[src/rtl/rate_counter_hex.sv]
// rate_counter_hex: rate-divided hex counter with 7-seg outputs; RATE_COUNTER_BCD_EN selects decimal digits
module rate_counter_hex #(
  parameter int DIGITS    = 2,
  parameter int RATE_BASE = 50000000,
  parameter int RATE_W    = 28
) (
  input  logic                  CLOCK_50,
  input  logic                  clear_b,
  input  logic [1:0]            mode,
  input  logic                  enable,
  input  logic                  up,
  input  logic                  load,
  input  logic [4*DIGITS-1:0]   load_val,
  output logic                  tick,
  output logic [4*DIGITS-1:0]   count,
  output logic                  wrap,
  output logic [7*DIGITS-1:0]   HEX
);
  localparam int W = 4*DIGITS;
  localparam logic [15:0][6:0] SEG = {
    7'h0E, 7'h06, 7'h21, 7'h46, 7'h03, 7'h08, 7'h10, 7'h00,
    7'h78, 7'h02, 7'h12, 7'h19, 7'h30, 7'h24, 7'h79, 7'h40
  };
  logic [RATE_W-1:0] div;
  logic [1:0]        mode_q;
  logic [W-1:0]      step_val;
  logic [W-1:0]      load_fix;
  logic              step_wrap;
  function automatic logic [RATE_W-1:0] term(input logic [1:0] m);
    return m == 2'd0 ? '0 : RATE_W'((RATE_BASE << (m - 2'd1)) - 1);
  endfunction
  always_ff @(posedge CLOCK_50) begin
    if (clear_b) begin
      div    <= term(mode);
      mode_q <= mode;
      tick   <= 1'b0;
      count  <= '0;
      wrap   <= 1'b0;
    end else begin
      mode_q <= mode;
      div    <= (mode != mode_q || div == '0) ? term(mode) : div - RATE_W'(1);
      tick   <= mode == mode_q && div == '0;
      count  <= load ? load_fix : (tick & enable) ? step_val : count;
      wrap   <= !load & tick & enable & step_wrap;
    end
  end
`ifdef RATE_COUNTER_BCD_EN
  // c[k] is the carry/borrow into digit k; c[DIGITS] set means every digit rolled over
  logic [DIGITS:0] c;
  assign c[0] = 1'b1;
  for (genvar k = 0; k < DIGITS; k++) begin : g_bcd
    logic [3:0] d;
    logic [3:0] lv;
    assign d  = count[4*k +: 4];
    assign lv = load_val[4*k +: 4];
    assign step_val[4*k +: 4] = !c[k] ? d :
                                up ? (d == 4'd9 ? 4'd0 : d + 4'd1) :
                                     (d == 4'd0 ? 4'd9 : d - 4'd1);
    assign c[k+1] = c[k] & (up ? d == 4'd9 : d == 4'd0);
    assign load_fix[4*k +: 4] = lv > 4'd9 ? 4'd0 : lv;
  end
  assign step_wrap = c[DIGITS];
`else
  assign step_val  = count + {{(W-1){~up}}, 1'b1};
  assign step_wrap = up ? &count : ~|count;
  assign load_fix  = load_val;
`endif
  for (genvar k = 0; k < DIGITS; k++) begin : g_hex
    assign HEX[7*k +: 7] = SEG[count[4*k +: 4]];
  end
endmodule

[config.mk]
export PLATFORM = asap7
export DESIGN_NAME = rate_counter_hex
export DESIGN_NICKNAME = d
export VERILOG_FILES = /design/src/rtl/rate_counter_hex.sv
export SDC_FILE = /design/constraint.sdc
export NUM_CORES = 1
export LEC_CHECK = 0
export ABC_AREA = 1
export BUFFER_PORTS_ARGS = -buffer_cell BUFx2_ASAP7_75t_R
export CORE_AREA = 1.2 1.2 11.3 11.5
export CORNER = TC
export CTS_CLUSTER_DIAMETER = 15
export DETAILED_ROUTE_END_ITERATION = 12
export DIE_AREA = 0 0 12.5 12.7
export PLACE_DENSITY = 0.72
export SLEW_MARGIN = 20
export SYNTH_ARGS = -nofsm -noshare
export SYNTH_HDL_FRONTEND = slang
export SYNTH_SLANG_ARGS = --single-unit
export TNS_END_PERCENT = 5
[constraint.sdc]
# times in ps, capacitances in fF
create_clock -name CLOCK_50 -period 300 [get_ports CLOCK_50]
set_input_delay 30 -clock CLOCK_50 [delete_from_list [all_inputs] [get_ports CLOCK_50]]
set_output_delay 30 -clock CLOCK_50 [all_outputs]
set_load 5 [all_outputs]
* After elaboration in Yosys (flattened, before gate mapping)
Memories as Yosys holds them, arrays and structs flattened. A register that Yosys moved wholly into a read port is not among the register bits.
Cells that the tools add are included.
** Cells by class
- Multiplexer cells :: 12
- Bitwise operators :: 5
- $mul :: 0
- Shift-type cells :: 1
- Reduce and logical (&&, ||, !) cells :: 9
- Add/subtract/negate cells :: 4
- Equal/unequal tests :: 2
- Order comparisons :: 2
- Div/mod/pow operators :: 0
** Operators by type and width (count)
- 28-bit two-way mux :: 3
- 28-bit logical NOT :: 1
- 26-bit by 2-bit left shift with 28-bit output (first input constant) :: 1
- 28-bit by 1-bit subtractor with 28-bit output (second input constant) :: 1
- 28-bit by 2-bit subtractor with 28-bit output (second input constant) :: 1
- 4-bit two-way mux :: 4
- 8-bit two-way mux :: 2
- 7-bit two-way mux :: 2
- 4-bit by 5-bit < comparator with 1-bit output (second input constant) :: 2
- 8-bit adder :: 1
- 8-bit AND reduction :: 1
- 8-bit OR reduction :: 1
- 1-bit bitwise AND :: 4
- 2-bit == test :: 1
- 1-bit logical NOT :: 2
- 2-bit logical NOT :: 1
- 2-bit != test :: 1
- 2-bit nonzero test :: 1
- 2-bit by 1-bit subtractor with 2-bit output (second input constant) :: 1
- 1-bit logical AND :: 1
- 1-bit logical OR :: 1
- 1-bit two-way mux :: 1
- 1-bit inverter :: 1
** Storage, ports and cells
- Latch bits :: 0
- Memories kept :: 2
- Bits of input ports :: 15
- Register bits after elaboration :: 40
- Memory bits (read-only) :: 224
- Word-level logic and storage cells :: 42
- RAM bits :: 0
- Output and inout port bits :: 24
** Memory list
- (no name shown) :: depth 16, width 7, rd ports 1, clocked after memory_dff 1, write ports 0, line 69 : assign HEX[7*k +: 7] = SEG[count[4*k +: 4]];
- (no name shown) :: depth 16, width 7, rd ports 1, clocked after memory_dff 1, write ports 0, line 69

* Longest topological paths before layout
Gate-level depths: netlist of run 1.
- Word-level depth :: 6
- Depth in mapped cells :: 12
- Gate-level depth less buffers :: 11

* Worst setup path before layout of run 1
Ideal clock, no wire load.
- Kind :: register to register
- From :: register count[0]
- To :: register, netlist name HEX[0]
- Clock period less this slack :: 342.4 ps
- Arrival time :: 321.4 ps
- Data required time :: 279.0 ps
- Library setup time :: 21.0 ps
- Stages on the path, launching flop included :: 10
- Slack :: -42.4 ps
- Buffers on the path :: 0
- Cell sequence :: DFFHQNx1 > INVx1 > NAND3x1 > NAND2x1 > XNOR2x2 > NOR2x1 > AOI21x1 > INVx3 > AND2x2 > AOI22x1
** RTL lines
- from (decl) :: line 15 : output logic [4*DIGITS-1:0] count,
- from (signal assigned) :: line 43 : count <= load ? load_fix : (tick & enable) ? step_val : count;

==> impl_metrics.py, run 1 <==
metrics = {
    "min_path": {
        "hp-start": "load_val[6]",
        "hold_path.class": "in2reg",
        "hold_path_end": "count[6]$_SDFFE_PP0P_",
        "hold_depth": 4,
    },
    "power": {
        "seqPwrFrac_pct": 42.4,
        "clock_power_share_pct": 27.3,
        "intPower_w": 0.000395,
        "powerDensity_nw_per_um2": 9340,
        "leakage_nw": 54.9,
        "ir_drop_v": 0.00389,
        "pwr-share-comb_pct": 30.3,
        "p_sw_w": 0.000178,
        "power_w": 0.000573,
        "swShare_pct": 31.1,
    },
    "worst_setup_path": {
        "slowest_delay_ps": 72,
        "arrival_ps": 370,
        "critPathSlowestCell": "DFFHQNx1",
        "start_kind": "flop",
        "crit_chain": "FAx1 > INVx1 > NOR2x1 > BUFx3 > NAND2x1 > AOI21x1 > OAI21x1 > AOI21x1 > NAND2x2 > NAND3x1 > BUFx3 > OAI21x1",
        "reg2reg_to": "HEX[8]$_DFF_P_",
        "required_ps": 349,
        "rrSetupSlack_ps": -21,
        "criticalPathCategory": "reg2reg",
        "ff2ff_path_depth": 12,
        "end_kind": "flop",
        "cp_top_family": "simple AND/OR/NAND/NOR gates",
        "worstReg2RegStart": "count[1]$_SDFFE_PP0P_",
        "cp_num_buf_inv": 3,
        "critical_path_peak_fanout": 5,
    },
    "global_route": {
        "grt-ovfl-total": 0,
        "grt_max_degree": 26,
        "grt_first_pass_wirelength_um": 1470,
        "grt.total_usage_pct": 6.97,
        "grt_pass1_vias": 3359,
    },
    "synthesis": {
        "yosysMostFrequentCell": "INVx1",
        "synth_cell_types": 41,
        "synth_top_area_cell": "DFFHQNx1",
        "synthCells": 397,
        "synthFlopType": "DFFHQNx1",
        "synth.net_count": 413,
        "synth_common_cells": "60 x INVx1, 54 x DFFHQNx1, 49 x OAI21x1, 42 x NAND2x1, 29 x NOR2x1",
        "netlist_area_um2": 50.4,
        "ys_seq_area_share_pct": 31.3,
        "synthTopCellsByArea": "DFFHQNx1 31%, OAI21x1 11%, NAND2x1 7.3%",
        "synth_area_per_cell_um2": 0.127,
        "yosys_warnings": 1,
        "ys_ff_latch": 54,
        "async_flop_share_pct": 0,
        "synth_top_area_share_pct": 31.3,
    },
    "route": {
        "drt_iter0_markers": 48,
        "first_pass_iters": 2,
        "drc": 0,
        "vias": 3467,
        "detail-route-antenna-nets": 0,
        "totalWireLength_um": 865,
        "viasPerCell": 6.07,
        "wl_per_cell_um": 1.51,
    },
    "cts": {
        "tritoncts": "built",
        "clock_sinks": 54,
        "clkTransAtPathRegs_ps": 52,
        "postCtsSetupRepairBufs": 0,
        "cts-buffers-inserted": 5,
        "clock_path_buffers": 2,
        "insertion_delay_ps": 62,
        "htreeDepth": 2,
        "cts_root_buffer": "BUFx2",
    },
    "place": {
        "routabilityCongestion": 0.538,
        "portBuffers": 38,
        "dp_hpwl_um": 703,
    },
    "sta": {
        "tightestPinTransition_ps": 60.6,
        "min_period_ps": 321,
        "timing.hold.ws_ps": 6.88,
        "maxSlewViolCount": 0,
        "fmax_ghz": 3.12,
        "setup_viol": 39,
        "relSlewSlack_pct": 81.1,
        "rsz0062_at_grt": "yes",
        "setup_ws_ps": -20.7,
        "fin_skew_ps": 7.23,
        "finalHoldViolCount": 0,
        "finalCritPeriodShare_pct": 107,
    },
    "die": {
        "start_util_pct": 50.2,
        "dieArea_um2": 159,
        "core-area_um2": 100,
        "io_pins": 39,
        "die_y_um": 12.7,
        "chipWidth_um": 12.5,
        "rows": 37,
    },
    "final_layout": {
        "fillers": 560,
        "drive_gt1_share_pct": 41.4,
        "area_growth_pct": 21.9,
        "diodes": 0,
        "final_nets": 512,
        "final_util_pct": 61.2,
    },
    "status": {
        "violations": "setup timing",
        "status": "finished with violations",
    },
    "job": {
        "drv_cap": 0,
    },
}
## layer usage
metal	GRT usage, %	vias up	wire length (µm)
M7	0	-	0
M6	0	0	0
M5	1.87	0	20
M4	2.02	22	60
M3	14.6	114	448
M2	15.2	1873	335
M1	-	1458	-
## power by group through the flow
| stage | registers [W] | logic (W) | clock network [W] |
|---|---|---|---|
| 2_1_floorplan | 0.000253 | 0.000132 | 0 |
| 3_3_place_gp | 0.000252 | 0.000170 | 0 |
| 3_5_place_dp | 0.000252 | 0.000171 | 0 |
| 4_1_cts | 0.000243 | 0.000174 | 0.000159 |
| 5_1_grt | 0.000244 | 0.000182 | 0.000165 |
| 6_report | 0.000243 | 0.000174 | 0.000157 |
## repair_timing
| item | 4_1_cts | 5_1_grt |
|---|---|---|
| hold buffers | 6 | 2 |
| cloned | 0 | 0 |
| setup endpoints to repair | 39 | 42 |
| pin swaps | 8 | 6 |
| resized for setup | 6 | 0 |
| endpoints found under the hold margin | 11 | 1 |
## logic make-up after synthesis
kind of cell / count (synthesis) / synth area share [%]
adder cells (fa/ha/maj): 1 / 0.405
XOR/XNOR: 27 / 8.60
AO/OA/AOI/OAI: 108 / 24.4
buffers and inverters: 80 / 9.73
flip-flops: 54 / 31.3
AND/OR/NAND/NOR: 127 / 25.6
## state kept, by name (all words and copies together), names as in the netlist
register,count
tick,1
HEX,14
mode_q,2
div,28
count,8
wrap,1
## cell type report
| type | count | area, µm² | share of cell area (%) |
|---|---|---|---|
| clock buffer | 7 | 1.24 | 2.02 |
| clock inverter | 1 | 0.0729 | 0.119 |
| inverter | 66 | 3.18 | 5.18 |
| multi-input combinational | 263 | 29.8 | 48.6 |
| sequential | 54 | 15.8 | 25.7 |
| tap | 74 | 2.16 | 3.52 |
| timing repair buffer | 106 | 9.13 | 14.9 |
## worst max-delay path by stage
stage,from,endpoint,slack [ps],cells past startpoint
floorplan,div[0]$_DFF_P_,div[23]$_DFF_P_,-38,12
global placement,up,HEX[8]$_DFF_P_,-17,12
detailed placement,up,HEX[9]$_DFF_P_,-22,12
CTS,count[1]$_SDFFE_PP0P_,HEX[8]$_DFF_P_,-23,12
global route,count[1]$_SDFFE_PP0P_,HEX[8]$_DFF_P_,-37,12
finish,count[1]$_SDFFE_PP0P_,HEX[8]$_DFF_P_,-21,12
## worst register-to-register path: cells and delay by family, from the launching register on
kind | cells | stage delay [ps]
simple gates | 4 | 78
buf+inv | 3 | 66
fa+ha+maj | 1 | 31
compound gates | 4 | 63
flops | 1 | 72
## cells in the final DEF, fill, tap and decap left out, types with 4 or more instances in the layout
master	Yosys	final
INVx2	3	5
AOI21x1	21	21
AND3x1	6	5
BUFx6f	4	9
AND4x2	4	4
AND2x2	18	17
DFFHQNx1	54	53
NOR2x2	4	4
NAND3x1	6	6
NOR2x1	29	29
BUFx3	4	51
OA21x2	15	15
XOR2x2	21	21
INVx1	60	57
BUFx2	2	51
NAND2x1	42	41
NAND2x2	3	4
AO21x1	13	13
XNOR2x2	6	6
OAI21x1	49	49
## through the flow
stage	cell area [µm²]	setup TNS, ps	std cells	setup slack, ps
global route	61.4	-779	571	-37.2
detailed placement	59.3	-258	555	-22.2
CTS	61.2	-337	569	-23.3
floorplan	50.6	-1186	397	-37.8
finish	61.4	-304	571	-20.7
global placement	59.3	-174	555	-17.2
Note: power is estimated with default switching activity, not from simulation.
==> run 2: changes to the inputs <==
TNS_END_PERCENT = not set   (was 5)
==> run 2 against run 1 <==
Compared with the run above: the flow still finishes with violations (setup timing); flip-flop and latch count stayed put; wire length is 2.0% higher; combinational power is 5% higher; cell count is 3.2% higher.
==> impl_metrics.py, run 2 (synthesized netlist as in run 1, its figures left out) <==
metrics = {
    "min_path": {
        "hp-start": "load_val[6]",
        "hold_path.class": "in2reg",
        "hold_depth": 4,
    },
    "sta": {
        "min_period_ps": 327,
        "maxSlewViolCount": 0,
        "rsz0062_at_grt": "yes",
        "tightestPinTransition_ps": 64.8,
        "setup_viol": 39,
        "timing.hold.ws_ps": 4.04,
        "setup_ws_ps": -27.5,
        "relSlewSlack_pct": 79.7,
        "finalHoldViolCount": 0,
        "fin_skew_ps": 7.67,
        "fmax_ghz": 3.05,
        "finalCritPeriodShare_pct": 109,
    },
    "final_layout": {
        "drive_gt1_share_pct": 45.0,
        "final_nets": 530,
        "largest_register_ffs": 28,
        "final_cell_mix": "65 x BUFx3, 55 x INVx1, 53 x DFFHQNx1",
        "diodes": 0,
        "regMostFlops": "div",
        "area_growth_pct": 27.1,
        "layout_commonest_cell": "BUFx3",
    },
    "cts": {
        "clkTransAtPathRegs_ps": 54,
        "clock_sinks": 54,
        "insertion_delay_ps": 61,
        "htreeDepth": 2,
        "tritoncts": "built",
        "cts-buffers-inserted": 5,
        "clock_path_buffers": 2,
        "cts_root_buffer": "BUFx2",
    },
    "global_route": {
        "grt_pass1_vias": 3336,
        "grt-ovfl-total": 0,
        "grt_max_degree": 18,
        "grt_first_pass_wirelength_um": 1470,
        "grt.total_usage_pct": 6.92,
    },
    "worst_setup_path": {
        "criticalPathCategory": "reg2reg",
        "ff2ff_path_depth": 13,
        "arrival_ps": 383,
        "required_ps": 355,
        "cp-startpoint": "count[0]$_SDFFE_PP0P_",
        "critical_path_peak_fanout": 6,
        "start_kind": "flop",
        "worstReg2RegStart": "count[0]$_SDFFE_PP0P_",
        "end_kind": "flop",
    },
    "place": {
        "portBuffers": 38,
        "preCtsSetupSlack_ps": -24.5,
        "routabilityCongestion": 0.533,
        "dp_hpwl_um": 689,
    },
    "route": {
        "routed.top_layer": "M5",
        "drc": 0,
        "totalWireLength_um": 882,
        "wl_per_cell_um": 1.50,
        "drt_iter0_markers": 48,
        "wl_m4_um": 51,
        "m3_length_um": 453,
        "drt-m2-wl_um": 355,
        "viasPerCell": 6.03,
        "first_pass_iters": 2,
        "vias": 3551,
        "detail-route-antenna-nets": 0,
    },
    "job": {
        "drv_cap": 0,
    },
    "die": {
        "io_pins": 39,
        "core-area_um2": 100,
        "start_util_pct": 50.2,
        "dieArea_um2": 159,
        "chipWidth_um": 12.5,
        "die_y_um": 12.7,
        "rows": 37,
    },
    "status": {
        "violations": "setup timing",
        "status": "finished with violations",
    },
    "power": {
        "leakage_nw": 59.9,
        "powerDensity_nw_per_um2": 9090,
        "ir_drop_v": 0.00342,
    },
}
## run 2: changes by cell type in the layout (fill, tap and decap cells not counted), sizes merged
cell | before | now
BUF | 113 | 128
INV | 67 | 70
## run 2: layout make-up
type | instances | area (µm²)
fill | 502 | 36.3
multi-input combinational | 263 | 30.4
sequential | 54 | 15.8
timing repair buffer | 121 | 10.7
inverter | 66 | 3.28
tap | 74 | 2.16
clock buffer | 7 | 1.24
timing repair inverter | 3 | 0.350
clock inverter | 1 | 0.0729
## run 2: final timing paths
path / to / slack (ps)
hold / removal: count[6]$_SDFFE_PP0P_ / 4
hold reg to reg: div[27]$_DFF_P_ / 62
setup reg to reg: HEX[3]$_DFF_P_ / -27
setup / recovery: HEX[3]$_DFF_P_ / -27
## run 2: report_power, final
part	leakage (nW)	switching [W]	total (W)	internal [W]
registers	12.3	0.0000115	0.000243	0.000232
clock network	1.85	0.0000716	0.000156	0.0000845
logic	45.8	0.0000982	0.000182	0.0000842
## run 2: worst max-delay path, cell delays in order (launching register included)
cell and delay, ps:
DFFHQNx2 76, FAx1 32, INVx1 21, NOR2x1 17, BUFx3 20, INVx2 7
BUFx3 17, NAND2x1 9, OA21x2 28, NOR2x2 21, NOR2x1 20, NAND2x1 14
AO21x1 25, NAND2x1 13
## run 2: what timing repair did
item	CTS	global route
hold endpoints to repair	9	0
pin swaps	13	23
resized for setup	7	19
setup buffers	14	7
endpoints found under the setup margin	40	43
hold buffers	5	0
gates cloned	3	0
## run 2: through the flow
stage | utilization, % | power [W] | setup TNS [ps] | instance area [µm²] | instances
final | 63.8 | 0.000582 | -359 | 64.0 | 589
after global routing | 63.8 | 0.000598 | -893 | 64.0 | 589
after floorplan | - | 0.000387 | -1036 | 50.9 | 397
after detailed placement | 59.0 | 0.000422 | -312 | 59.2 | 553
after global placement | 59.0 | 0.000421 | -224 | 59.2 | 553
after CTS | 62.5 | 0.000579 | -247 | 62.7 | 583
## run 2: layer usage
metal  up-vias  track usage (%)
M1        1494                -
M4          20             1.74
M5           0             1.71
M2        1935             15.9
M6           0                0
M7           -                0
M3         102             14.2
==> run 3: changes to the inputs <==
==> constraint.sdc (replaced) <==
# times in ps, capacitances in fF
create_clock -name CLOCK_50 -period 300 [get_ports CLOCK_50]
set_input_delay 15 -clock CLOCK_50 [delete_from_list [all_inputs] [get_ports CLOCK_50]]
set_output_delay 15 -clock CLOCK_50 [all_outputs]
set_load 10 [all_outputs]
==> run 3 against run 2 <==
Compared with the run above: the run still ends with setup timing unresolved; clock power down 15%; critical path type unchanged; global-route usage rose by 0.35 points; critical endpoint is now HEX[10]$_DFF_P_; clock-buffer cell count stayed put; flip-flop and latch count unchanged; non-clock buffer count rose by 12; sequential share of layout area fell by 0.63 points; cell count rose by 2.0%; sequential power barely moved; total power grew 0.25%; final area rose by 2.6%; clock skew up 1.6 ps; maximum frequency rose by 0.40%; highest routed layer unchanged.
==> impl_metrics.py, run 3 (synthesized netlist as in run 1, its figures left out) <==
metrics = {
    "final_layout": {
        "regMostFlops": "div",
        "final_cell_mix": "63 x BUFx3, 54 x BUFx2, 53 x DFFHQNx1, 53 x INVx1, 49 x OAI21x1",
        "area_growth_pct": 30.4,
        "final_nets": 542,
        "drive_gt1_share_pct": 47.6,
        "largest_register_ffs": 28,
        "layout_commonest_cell": "BUFx3",
        "final_util_pct": 65.4,
        "final_cell_area_um2": 65.7,
        "diodes": 0,
    },
    "sta": {
        "rsz0062_at_grt": "yes",
        "maxSlewViolCount": 0,
        "setup_ws_ps": -26.2,
        "min_period_ps": 326,
        "timing.hold.ws_ps": 4.04,
        "relSlewSlack_pct": 81.1,
        "finalHoldViolCount": 0,
        "setup_viol": 30,
        "fin_skew_ps": 9.29,
        "fmax_ghz": 3.07,
        "finalCritPeriodShare_pct": 109,
        "tightestPinTransition_ps": 60.6,
    },
    "worst_setup_path": {
        "rrSetupSlack_ps": -26,
        "start_kind": "flop",
        "ff2ff_path_depth": 12,
        "end_kind": "flop",
        "critical_path_peak_fanout": 3,
        "cp-startpoint": "count[0]$_SDFFE_PP0P_",
        "reg2reg_to": "HEX[10]$_DFF_P_",
        "worstReg2RegStart": "count[0]$_SDFFE_PP0P_",
        "arrival_ps": 373,
        "criticalPathCategory": "reg2reg",
        "required_ps": 346,
        "endpoint": "HEX[10]$_DFF_P_",
    },
    "cts": {
        "clock_path_buffers": 2,
        "htreeDepth": 2,
        "cts_root_buffer": "BUFx2",
        "insertion_delay_ps": 63,
        "cts-buffers-inserted": 5,
        "tritoncts": "built",
        "clock_sinks": 54,
        "clkTransAtPathRegs_ps": 56,
    },
    "die": {
        "rows": 37,
        "dieArea_um2": 159,
        "die_y_um": 12.7,
        "chipWidth_um": 12.5,
        "io_pins": 39,
        "core-area_um2": 100,
        "start_util_pct": 50.2,
    },
    "job": {
        "drv_cap": 0,
    },
    "power": {
        "powerDensity_nw_per_um2": 8880,
        "p_sw_w": 0.000202,
        "seqPwrFrac_pct": 41.8,
        "clock_power_share_pct": 22.6,
        "intPower_w": 0.000381,
        "pwr-share-comb_pct": 35.5,
        "swShare_pct": 34.6,
        "leakage_nw": 62.1,
        "ir_drop_v": 0.00345,
        "power_w": 0.000583,
    },
    "global_route": {
        "grt_first_pass_wirelength_um": 1540,
        "grt-ovfl-total": 0,
        "grt.total_usage_pct": 7.27,
        "grt_max_degree": 18,
        "grt_pass1_vias": 3516,
    },
    "route": {
        "detail-route-antenna-nets": 0,
        "drc": 0,
        "viasPerCell": 5.95,
        "totalWireLength_um": 928,
        "drt_iter0_markers": 38,
        "first_pass_iters": 2,
        "vias": 3578,
        "wl_per_cell_um": 1.54,
    },
    "min_path": {
        "hold_path.class": "in2reg",
    },
    "place": {
        "routabilityCongestion": 0.544,
        "dp_hpwl_um": 693,
        "preCtsSetupSlack_ps": -23.6,
        "place_area_um2": 59.6,
        "portBuffers": 38,
    },
    "status": {
        "status": "finished with violations",
        "violations": "setup timing",
    },
}
==> run 3: cell types whose count changed in the layout (fill, tap and decap cells not counted), moves of 2 or more <==
cell,change
NAND2x1,-2
BUFx2,+6
INVx2,+2
INVx1,-2
NAND2x2,+2
BUFx3,-2
BUFx6f,+8
==> run 3: worst min path at each step <==
stage	startpoint	endpoint	slack (ps)	depth (start not counted)
2_1_floorplan	mode[0]	mode_q[0]$_DFF_P_	4	0
3_3_place_gp	mode[0]	mode_q[0]$_DFF_P_	31	1
3_5_place_dp	mode[1]	mode_q[1]$_DFF_P_	31	1
4_1_cts	load_val[2]	HEX[2]$_DFF_P_	0.2	5
5_1_grt	load_val[2]	HEX[2]$_DFF_P_	0.8	5
6_report	load_val[2]	HEX[2]$_DFF_P_	4	5
==> run 3: timing repair <==
| item | CTS | global route |
|---|---|---|
| endpoints found under the setup margin | 40 | 44 |
| resized for setup | 17 | 20 |
| endpoints found under the hold margin | 16 | 1 |
| setup buffers | 15 | 10 |
| cloned | 4 | 0 |
| hold buffers | 10 | 1 |
| pin swaps | 16 | 30 |
==> run 3: power groups by stage <==
stage / logic [W] / clock network (W) / registers, W
4_1_cts: 0.000201 / 0.000134 / 0.000243
5_1_grt: 0.000216 / 0.000139 / 0.000245
3_5_place_dp: 0.000188 / 0 / 0.000253
6_report: 0.000207 / 0.000132 / 0.000244
3_3_place_gp: 0.000186 / 0 / 0.000252
2_1_floorplan: 0.000149 / 0 / 0.000253
==> run 3: cell type report <==
type,count,area (µm²)
clock buffers,7,0.919
clock inverters,1,0.117
fillers,532,34.7
inverters,66,3.34
multi-input cells,263,30.9
flip-flops and latches,54,15.8
well taps,74,2.16
repair buffers,133,12.1
repair inverters,3,0.321
==> run 3: metrics by stage <==
| step | instances | TNS, ps |
|---|---|---|
| floorplan | 397 | -1084 |
| global placement | 555 | -159 |
| detailed placement | 555 | -209 |
| CTS | 592 | -306 |
| global route | 601 | -701 |
| finish | 601 | -275 |
==> run 3: critical path, cell delays in order, from the launching register on <==
cell and delay, ps:
DFFHQNx2 75, FAx1 31, INVx1 21, NOR2x1 21, INVx2 12, OAI21x1 14
XOR2x2 29, OAI21x1 23, BUFx3 26, AOI21x1 10, NOR2x1 21, NAND2x1 14
NAND2x1 12
==> run 3: per-layer routing <==
layer | routed length (µm) | vias to the layer above | GRT usage (%)
M5 | 30 | 0 | 2.07
M6 | 0 | 0 | 0
M7 | 0 | - | 0
M2 | 349 | 1912 | 15.7
M1 | - | 1516 | -
M3 | 488 | 123 | 15.6
M4 | 60 | 27 | 1.66
